`config.mk`:
```
export PLATFORM = asap7
export DESIGN_NAME = reaction_timer_flat
export DESIGN_NICKNAME = d
export VERILOG_FILES = /design/src/rtl/reaction_timer_if.sv /design/src/rtl/reaction_timer.sv /design/src/flat_wrapper.sv
export SDC_FILE = /design/constraint.sdc
export NUM_CORES = 1
export LEC_CHECK = 0
export ABC_CLOCK_PERIOD_IN_PS = 660
export BUFFER_PORTS_ARGS = -buffer_cell BUFx2_ASAP7_75t_R
export CORE_ASPECT_RATIO = 1.25
export CORE_MARGIN = 2
export CORE_UTILIZATION = 60
export CORNER = TC
export DETAILED_ROUTE_END_ITERATION = 16
export GPL_TIMING_DRIVEN = 0
export PLACE_DENSITY = 0.87
export SLEW_MARGIN = 10
export SYNTH_ARGS = -nofsm -noshare
export SYNTH_HDL_FRONTEND = slang
export SYNTH_SLANG_ARGS = --single-unit
```
`constraint.sdc`:
```
# times in ps, capacitances in fF
create_clock -name CLOCK_50 -period 660 [get_ports CLOCK_50]
set_clock_uncertainty 15 [all_clocks]
set_input_delay 33 -clock CLOCK_50 [delete_from_list [all_inputs] [get_ports CLOCK_50]]
set_output_delay 33 -clock CLOCK_50 [all_outputs]
set_load 5 [all_outputs]
```
`src/rtl/reaction_timer_if.sv`:
```
// Signal bundle between the input stage, the reaction timer and the display logic.
// The timer connects through the slave modport; the producer/consumer side uses master.
interface reaction_timer_if;
  logic        start;
  logic        space_pressed;
  logic        leftClick_pressed;
  logic        stimulus;
  logic        busy;
  logic [13:0] result_ms;
  logic        result_valid;
  logic        too_early;
  logic        timeout;
  logic [13:0] best_ms;

  modport slave (
    input  start, space_pressed, leftClick_pressed,
    output stimulus, busy, result_ms, result_valid, too_early, timeout, best_ms
  );

  modport master (
    output start, space_pressed, leftClick_pressed,
    input  stimulus, busy, result_ms, result_valid, too_early, timeout, best_ms
  );
endinterface

```
`src/rtl/reaction_timer.sv`:
```
// One reaction-time trial per start rise: a pseudo-random wait, then a visual stimulus,
// then the response time in milliseconds, with false-start, timeout and best-score tracking.
module reaction_timer #(
  parameter int          TICKS_PER_MS = 50000,
  parameter int          MIN_DELAY_MS = 1000,
  parameter logic [10:0] DELAY_MASK   = 11'h7FF,
  parameter int          MAX_MS       = 9999
) (
  input  logic          CLOCK_50,
  input  logic          reset,
  reaction_timer_if.slave bus
);

  localparam int TW = (TICKS_PER_MS > 1) ? $clog2(TICKS_PER_MS) : 1;
  localparam logic [TW-1:0] TICK_LAST = TW'(TICKS_PER_MS - 1);
  localparam logic [13:0]   MAX_C     = 14'(MAX_MS);
  localparam logic [13:0]   MIN_C     = 14'(MIN_DELAY_MS);

  localparam logic [2:0] S_IDLE    = 3'd0;
  localparam logic [2:0] S_WAIT    = 3'd1;
  localparam logic [2:0] S_GO      = 3'd2;
  localparam logic [2:0] S_DONE    = 3'd3;
  localparam logic [2:0] S_EARLY   = 3'd4;
  localparam logic [2:0] S_TIMEOUT = 3'd5;

  logic [2:0]    r_state;
  logic [15:0]   r_lfsr;
  logic [TW-1:0] r_tick;
  logic [13:0]   r_msCnt;
  logic [13:0]   r_delayMs;
  logic          r_start, r_startD, r_resp, r_respD;
  logic [13:0]   r_resultMs;
  logic          r_resultValid, r_tooEarly, r_timeout;
  logic [13:0]   r_bestMs;

  logic          w_startRise, w_respRise, w_tickWrap;
  logic          w_delayHit, w_maxHit, w_feedback;
  logic [13:0]   w_msInc, w_hitResult;
  logic [2:0]    w_nextState;

  assign w_startRise = r_start & ~r_startD;
  assign w_respRise  = r_resp & ~r_respD;
  assign w_tickWrap  = (r_tick == TICK_LAST);
  assign w_msInc     = (r_msCnt == MAX_C) ? r_msCnt : r_msCnt + 14'd1;
  assign w_feedback  = r_lfsr[15] ^ r_lfsr[13] ^ r_lfsr[12] ^ r_lfsr[10];

  // Both thresholds look one cycle ahead so the state changes exactly as ms_cnt reaches them.
  assign w_delayHit  = w_tickWrap && (r_msCnt + 14'd1 == r_delayMs);
  assign w_maxHit    = w_tickWrap && (r_msCnt + 14'd1 == MAX_C);
  assign w_hitResult = w_maxHit ? MAX_C : r_msCnt;

  always_comb begin
    w_nextState = r_state;
    case (r_state)
      S_IDLE, S_DONE, S_EARLY, S_TIMEOUT:
        if (w_startRise) w_nextState = S_WAIT;
      S_WAIT:
        if (w_respRise)      w_nextState = S_EARLY;
        else if (w_delayHit) w_nextState = S_GO;
      S_GO:
        if (w_respRise)      w_nextState = S_DONE;
        else if (w_maxHit)   w_nextState = S_TIMEOUT;
      default:
        w_nextState = S_IDLE;
    endcase
  end

  always_ff @(posedge CLOCK_50) begin
    if (reset) begin
      r_state       <= S_IDLE;
      r_lfsr        <= 16'hACE1;
      r_tick        <= '0;
      r_msCnt       <= '0;
      r_delayMs     <= '0;
      r_start       <= 1'b0;
      r_startD      <= 1'b0;
      r_resp        <= 1'b0;
      r_respD       <= 1'b0;
      r_resultMs    <= '0;
      r_resultValid <= 1'b0;
      r_tooEarly    <= 1'b0;
      r_timeout     <= 1'b0;
      r_bestMs      <= MAX_C;
    end else begin
      r_start       <= bus.start;
      r_startD      <= r_start;
      r_resp        <= bus.space_pressed | bus.leftClick_pressed;
      r_respD       <= r_resp;
      r_lfsr        <= {r_lfsr[14:0], w_feedback};
      r_state       <= w_nextState;
      r_resultValid <= 1'b0;

      if (w_nextState != r_state) begin
        r_tick  <= '0;
        r_msCnt <= '0;
      end else if (w_tickWrap) begin
        r_tick  <= '0;
        r_msCnt <= w_msInc;
      end else begin
        r_tick  <= r_tick + TW'(1);
      end

      case (r_state)
        S_IDLE, S_DONE, S_EARLY, S_TIMEOUT:
          if (w_startRise) begin
            r_delayMs  <= MIN_C + 14'(r_lfsr[10:0] & DELAY_MASK);
            r_tooEarly <= 1'b0;
            r_timeout  <= 1'b0;
          end
        S_WAIT:
          if (w_respRise) r_tooEarly <= 1'b1;
        S_GO:
          if (w_respRise) begin
            r_resultMs    <= w_hitResult;
            r_resultValid <= 1'b1;
            if (w_hitResult < r_bestMs) r_bestMs <= w_hitResult;
          end else if (w_maxHit) begin
            r_resultMs <= MAX_C;
            r_timeout  <= 1'b1;
          end
        default: ;
      endcase
    end
  end

  assign bus.stimulus     = (r_state == S_GO);
  assign bus.busy         = (r_state == S_WAIT) || (r_state == S_GO);
  assign bus.result_ms    = r_resultMs;
  assign bus.result_valid = r_resultValid;
  assign bus.too_early    = r_tooEarly;
  assign bus.timeout      = r_timeout;
  assign bus.best_ms      = r_bestMs;

endmodule

```
`src/flat_wrapper.sv`:
```
// flat-port wrapper written by rule: the top's interface ports become plain ports
module reaction_timer_flat 
#(
  parameter int          TICKS_PER_MS = 50000,
  parameter int          MIN_DELAY_MS = 1000,
  parameter logic [10:0] DELAY_MASK   = 11'h7FF,
  parameter int          MAX_MS       = 9999
)
  (CLOCK_50, reset, bus_start, bus_space_pressed, bus_leftClick_pressed, bus_stimulus, bus_busy, bus_result_ms, bus_result_valid, bus_too_early, bus_timeout, bus_best_ms);
  reaction_timer_if bus_i ();
  input  logic CLOCK_50;
  input  logic reset;
  input wire logic [$bits(bus_i.start)-1:0] bus_start;
  input wire logic [$bits(bus_i.space_pressed)-1:0] bus_space_pressed;
  input wire logic [$bits(bus_i.leftClick_pressed)-1:0] bus_leftClick_pressed;
  output wire logic [$bits(bus_i.stimulus)-1:0] bus_stimulus;
  output wire logic [$bits(bus_i.busy)-1:0] bus_busy;
  output wire logic [$bits(bus_i.result_ms)-1:0] bus_result_ms;
  output wire logic [$bits(bus_i.result_valid)-1:0] bus_result_valid;
  output wire logic [$bits(bus_i.too_early)-1:0] bus_too_early;
  output wire logic [$bits(bus_i.timeout)-1:0] bus_timeout;
  output wire logic [$bits(bus_i.best_ms)-1:0] bus_best_ms;
  assign bus_i.start = bus_start;
  assign bus_i.space_pressed = bus_space_pressed;
  assign bus_i.leftClick_pressed = bus_leftClick_pressed;
  assign bus_stimulus = bus_i.stimulus;
  assign bus_busy = bus_i.busy;
  assign bus_result_ms = bus_i.result_ms;
  assign bus_result_valid = bus_i.result_valid;
  assign bus_too_early = bus_i.too_early;
  assign bus_timeout = bus_i.timeout;
  assign bus_best_ms = bus_i.best_ms;
  reaction_timer #(.TICKS_PER_MS(TICKS_PER_MS), .MIN_DELAY_MS(MIN_DELAY_MS), .DELAY_MASK(DELAY_MASK), .MAX_MS(MAX_MS)) u_core (.CLOCK_50(CLOCK_50), .reset(reset), .bus(bus_i));
endmodule
```
==> results.md, run 1 <==
- Status: completed
- Via density: 7.24
- Top-count cell post-synth: DFFHQNx1
- First-pass GRT wire length: 2380 um
- Syn Nets: 585
- Tot GR Track Use: 7.70%
- Clock transition at the registers of the reported paths: 28 ps
- Drt drc: 0
- Placed insts: 708
- CP endpoint kind: flop
- Worst hold path class: in -> reg
- Final Max Tran Viols: 0
- Relative slew slack: 68.8%
- Non-Filler Instances: 732
- CTS resizes: 0
- Core region area: 125 um^2
- Total Wirelength: 1500 um
- R2R cell count: 8
- Via count: 5297
- Worst slack at placement: 195 ps
- Share of cells above drive strength 1: 38.6%
- Num ports: 38
- Cell area after synthesis: 77.7 um^2
- Row count: 46
- HPWL after DPL: 1180 um
- Cell Pwr Density: 3880 mW/mm^2
- Root buf cell: BUFx4
- DIE WIDTH: 14.2 um
- Initial Util: 62.0%
- Wire length per cell: 2.05 um
- Crit-path max FO: 6
- Leak Pwr: 82.3 nW
- DIE HEIGHT: 16.7 um
- CP required: 699 ps
- Max-Cap Viols: 0
- CTS max path bufs: 2
- Type of origin of the critical path: flop
- R2r startpoint: u_core.r_tick[0]$_SDFF_PP0_
- Drt pass-1 iters: 4
- Number of port buffers: 36
- Layout Cell Area excl Fill: 85.9 um^2
- Min Tclk post-route: 468 ps
- Hold Path End: u_core.r_resp$_SDFF_PP0_
- CTS buffer count: 9
- Synth area leaders: DFFHQNx1, XNOR2x2, NAND2x1
- Total die area: 237 um^2
- Iter 0 DRT Violations: 75
- Final Hold Viols: 0
- VDD IR max: 0.00272 V
- Worst setup slack after layout: 192 ps
- GPL Wtd Cong: 0.626
- Post-layout net count: 640
- CP arrival: 507 ps
- Final core occ: 68.5%
- Area Growth Syn to Fin: 10.4%
- Crit Reg-Reg Endpoint: u_core.r_tick[15]$_SDFF_PP0_
- Placed cell area: 83.0 um^2
- Synthesized area per cell: 0.134 um^2
- Pin count of the biggest net entering global routing: 17
- Worst reg2reg setup slack: 192 ps
- GRT Residual Overflow: 0
- Sequential share of the synthesized area: 36.0%
- CTS tree: done
- Setup CP Type: reg -> reg
- Max frequency: 2.14 GHz
- Final Cycle Share: 70.9%
- Commonest cells in the synthesized netlist: DFFHQNx1, INVx1, NAND2x1
- Top cell type's share of synthesized area: 36.0%
- CTS Sinks: 96
- Setup TNS: 0 ps
- FF+latch count, synth: 96
- H-tree lvl count: 3
- Mapped Cells: 580
- RSZ-0062 raised after global routing: no
- Ant diodes: 0
- HP Start: bus_space_pressed
- Biggest area consumer among synthesized cells: DFFHQNx1
- Vias in the first global route: 5023
- Remaining antenna violation count: 0
- Clock Latency Late Sink: 68 ps
- Setup violators final: 0
- Top FF cell, synth: DFFHQNx1
- Yosys Warn Count: 1
- Unique cell type count in the Yosys netlist: 39
- Hold path cells: 4
- Async S/R FF share, synth: 0%
- Worst Tran Pin Value: 99.7 ps
routing by layer:
| metal | GRT usage, % | wire, um | vias to the layer above |
|---|---|---|---|
| M1 | - | - | 2101 |
| M2 | 15.4 | 515 | 2867 |
| M3 | 17.6 | 834 | 274 |
| M4 | 1.86 | 105 | 55 |
| M5 | 1.96 | 44 | 0 |
| M6 | 0 | 0 | 0 |
| M7 | 0 | 0 | - |
cell families after synthesis:
family / Yosys count / share of synthesized area [%]
and+or+nand+nor: 231 / 30.6
buffers and inverters: 106 / 8.05
AOI/OAI and AO/OA: 100 / 15.6
DFF: 96 / 36.0
xor gates and xnor gates: 46 / 9.53
adders and majority gates: 1 / 0.169
cell type report:
cell class | instances | area [um^2]
inverters | 68 | 2.97
fillers | 611 | 39.6
clock inverters | 4 | 0.365
repair buffers | 44 | 3.21
well taps | 92 | 2.68
clock buffers | 12 | 1.87
multi-input cells | 378 | 43.5
plain buffers | 38 | 3.28
flip-flops and latches | 96 | 28.0
cells in the final DEF, fill, tap and decap left out, types with 8 or more instances in the layout:
cell and count:
NAND2x1 47, NOR2x1 36, AO221x1 9, AND2x2 22, BUFx2 72, OA211x2 24
OR4x1 9, AO22x1 8, INVx1 68, AO21x1 15, AND5x2 11, AND3x1 23
XNOR2x2 26, OR2x2 9, BUFx4 9, DFFHQNx1 96, XOR2x2 18, OA21x2 13
AOI21x1 8, OR5x1 8, OR3x1 35, AND4x2 19
worst max-delay path by stage:
| stage | from | to | cells past startpoint |
|---|---|---|---|
| after floorplan | u_core.r_tick[0]$_SDFF_PP0_ | u_core.r_tick[15]$_SDFF_PP0_ | 8 |
| after detailed placement | u_core.r_tick[0]$_SDFF_PP0_ | u_core.r_tick[15]$_SDFF_PP0_ | 8 |
| after global placement | u_core.r_tick[0]$_SDFF_PP0_ | u_core.r_tick[15]$_SDFF_PP0_ | 8 |
| after global routing | u_core.r_tick[0]$_SDFF_PP0_ | u_core.r_tick[15]$_SDFF_PP0_ | 8 |
| final | u_core.r_tick[0]$_SDFF_PP0_ | u_core.r_tick[15]$_SDFF_PP0_ | 8 |
| after CTS | u_core.r_tick[0]$_SDFF_PP0_ | u_core.r_tick[15]$_SDFF_PP0_ | 8 |
stage by stage:
step | hold WS, ps | total power (W)
floorplan | 24.0 | 0.000215
global route | 0.938 | 0.000341
finish | 4.72 | 0.000333
global placement | 31.8 | 0.000218
CTS | 2.49 | 0.000334
detailed placement | 32.8 | 0.000219
power by group:
group	switching (W)	internal [W]	leakage (nW)	total, W
combinational	0.0000160	0.0000156	58.1	0.0000317
clock	0.0000609	0.0000595	3.01	0.000120
sequential	0.00000468	0.000176	21.2	0.000181
sequential cells by signal (all words and copies together) (netlist names):
register,flops
u_core.bus.best_ms,14
u_core.bus.result_ms,14
u_core.bus.result_valid,1
u_core.bus.timeout,1
u_core.bus.too_early,1
u_core.r_delayMs,12
u_core.r_lfsr,16
u_core.r_msCnt,14
u_core.r_resp,1
u_core.r_respD,1
u_core.r_start,1
u_core.r_startD,1
u_core.r_state,3
u_core.r_tick,16
worst max-delay path, stage by stage (launching register included):
cell and delay (ps):
DFFHQNx1 72, OR4x1 62, OR5x1 64, OR2x2 36, OR3x1 44, OR3x1 47
OR3x1 38, XOR2x2 36, AND5x2 39
what timing repair did:
action,CTS,global route
hold buffers,8,0
setup buffers,0,0
endpoints found under the setup margin,0,0
endpoints found under the hold margin,6,0
(Power assumes the default switching activity.)
==> inputs of run 2 (changes only) <==
--- a/config.mk
+++ b/config.mk
@@ -5,15 +5,15 @@
 export SDC_FILE = /design/constraint.sdc
 export NUM_CORES = 1
 export LEC_CHECK = 0
-export ABC_CLOCK_PERIOD_IN_PS = 660
+export ABC_CLOCK_PERIOD_IN_PS = 420
 export BUFFER_PORTS_ARGS = -buffer_cell BUFx2_ASAP7_75t_R
 export CORE_ASPECT_RATIO = 1.25
 export CORE_MARGIN = 2
-export CORE_UTILIZATION = 60
+export CORE_UTILIZATION = 55
 export CORNER = TC
 export DETAILED_ROUTE_END_ITERATION = 16
 export GPL_TIMING_DRIVEN = 0
-export PLACE_DENSITY = 0.87
+export PLACE_DENSITY = 0.84
 export SLEW_MARGIN = 10
 export SYNTH_ARGS = -nofsm -noshare
 export SYNTH_HDL_FRONTEND = slang
==> constraint.sdc (replaced) <==
# times in ps, capacitances in fF
create_clock -name CLOCK_50 -period 420 [get_ports CLOCK_50]
set_clock_uncertainty 15 [all_clocks]
set_input_delay 21 -clock CLOCK_50 [delete_from_list [all_inputs] [get_ports CLOCK_50]]
set_output_delay 21 -clock CLOCK_50 [all_outputs]
set_load 5 [all_outputs]
==> run 2 against run 1 <==
  * The flow now finishes with violations (negative setup slack)
  * Cell count grew 5.3%
  * Critical path depth grew 4
  * Global-route usage is essentially flat
  * Sequential share of layout area shrank 1.6 points
  * Routed wire length grew 7.5%
  * Via count grew 4.2%
  * Register-to-register slack lost 210 ps
  * Utilization shrank 2.3 points
  * First-iteration DRC count grew 81%
==> results.md, run 2 (synthesis results as in run 1) <==
- Status: complete, but fails checks
- Violated checks: negative setup slack
- Leak Pwr: 91.3 nW
- Core region area: 136 um^2
- Total die area: 253 um^2
- Clk pwr share: 38.3%
- Total Wirelength: 1610 um
- CTS buffer count: 9
- Post-layout net count: 676
- DIE WIDTH: 14.6 um
- Vias in the first global route: 5140
- Setup CP Type: reg -> reg
- First-pass GRT wire length: 2520 um
- RSZ-0062 raised after global routing: yes
- CTS Sinks: 96
- Commonest non-fill, non-tap cell in the layout: DFFHQNx1
- Drt drc: 0
- Row count: 48
- Type of origin of the critical path: flop
- Relative slew slack: 68.8%
- Share of cells above drive strength 1: 43.0%
- Number of port buffers: 36
- Ant diodes: 0
- Clock transition at the registers of the reported paths: 30 ps
- Sw power: 0.000129 W
- Setup TNS: -614 ps
- Via count: 5518
- VDD IR max: 0.00339 V
- GPL Wtd Cong: 0.623
- Tot GR Track Use: 7.69%
- Cell Pwr Density: 6060 mW/mm^2
- Via density: 7.16
- Sw Ratio: 23.6%
- Final Max Tran Viols: 0
- DIE HEIGHT: 17.3 um
- CP endpoint kind: flop
- Pin count of the biggest net entering global routing: 17
- Num ports: 38
- Wire length per cell: 2.09 um
- Min Tclk post-route: 440 ps
- Initial Util: 57.0%
- Commonest non-fill, non-tap cells in the layout: DFFHQNx1, BUFx2, INVx1
- Cell Int Power: 0.000418 W
- Max frequency: 2.27 GHz
- CP arrival: 489 ps
- HPWL after DPL: 1170 um
- Max-Cap Viols: 0
- Setup violators final: 44
- CP required: 469 ps
- Iter 0 DRT Violations: 136
- Top flop regs: u_core.r_lfsr: 16 flops, u_core.r_tick: 16 flops
- Final Cycle Share: 105%
- CTS max path bufs: 2
- Area Growth Syn to Fin: 16.2%
- Drt pass-1 iters: 4
- GRT Residual Overflow: 0
- Remaining antenna violation count: 0
- Root buf cell: BUFx4
- Comb power frac: 9.8%
- Worst hold path class: in -> reg
- CTS tree: done
- Fillers: 664
- Crit-path max FO: 6
- Worst setup slack after layout: -19.8 ps
- Final Hold Viols: 0
- H-tree lvl count: 3
- Clock Latency Late Sink: 68 ps
- Sequential share of power: 51.8%
- Total power draw: 0.000547 W
- Worst Tran Pin Value: 99.8 ps
run 2: changes by cell type in the layout (fill, tap and decap cells not counted), moves of 2 or more:
| cell | delta |
|---|---|
| BUFx6f | +4 |
| BUFx3 | +32 |
| OR3x2 | +2 |
| OR3x1 | -2 |
run 2: timing repair:
item	CTS	global route
pin swaps	37	15
endpoints found under the hold margin	6	1
gates cloned	3	2
gates resized for setup	15	6
endpoints found under the setup margin	54	51
hold buffers	10	1
setup buffers	17	16
run 2: power groups by stage:
stage | Combinational, W | Clock (W) | Sequential (W)
floorplan | 0.0000430 | 0 | 0.000295
global placement | 0.0000476 | 0 | 0.000296
detailed placement | 0.0000481 | 0 | 0.000296
CTS | 0.0000523 | 0.000210 | 0.000284
global route | 0.0000561 | 0.000219 | 0.000284
finish | 0.0000539 | 0.000210 | 0.000284
run 2: worst paths after layout:
kind | startpoint | end | slack [ps] | cells past startpoint
hold / removal | bus_leftClick_pressed | u_core.r_resp$_SDFF_PP0_ | 7 | 5
hold reg to reg | u_core.r_lfsr[14]$_SDFF_PP0_ | u_core.r_lfsr[15]$_SDFF_PP1_ | 32 | 1
setup / recovery | u_core.r_msCnt[0]$_SDFFE_PP0P_ | u_core.r_tick[6]$_SDFF_PP0_ | -20 | 12
setup reg to reg | u_core.r_msCnt[0]$_SDFFE_PP0P_ | u_core.r_tick[6]$_SDFF_PP0_ | -20 | 12
run 2: cell type report:
type                    instances  area [um^2]  area share (%)
plain buffers                  33         2.97            3.29
clock buffers                  12         2.23            2.47
clock inverters                 3        0.292           0.323
inverters                      68         2.97            3.29
multi-input cells             378         44.0            48.7
flip-flops and latches         96         28.0            31.0
well taps                      96         2.80            3.10
repair buffers                 85         7.04            7.80
run 2: metrics by stage:
stage          instances  util, %  instance area [um^2]  worst slack [ps]  hold WS (ps)
2_1_floorplan        580        -                  77.8             -20.4          12.0
3_3_place_gp         712     61.0                  83.2             -35.9          29.0
6_report             771     66.2                  90.3             -19.8          7.39
5_1_grt              771     66.2                  90.3             -22.7          5.63
4_1_cts              756     65.2                  88.9             -26.6          1.69
3_5_place_dp         712     61.0                  83.2             -42.5          29.0
run 2: per-layer routing:
layer  global-route usage [%]  vias up  wire length [um]
M6                          0        0                 0
M7                          0        -                 0
M5                       3.16        0                81
M2                       14.6     2948               526
M1                          -     2169                 -
M4                       1.77       75               125
M3                       17.4      326               878
run 2: worst max-delay path, cell delays in order (launching register included):
cell,delay [ps]
DFFHQNx1,53
BUFx3,25
OR5x1,54
BUFx6f,30
OR3x2,44
OR4x1,37
OA21x2,19
OR4x1,44
AOI211x1,20
AOI211x1,17
BUFx6f,26
BUFx6f,20
AND5x2,27
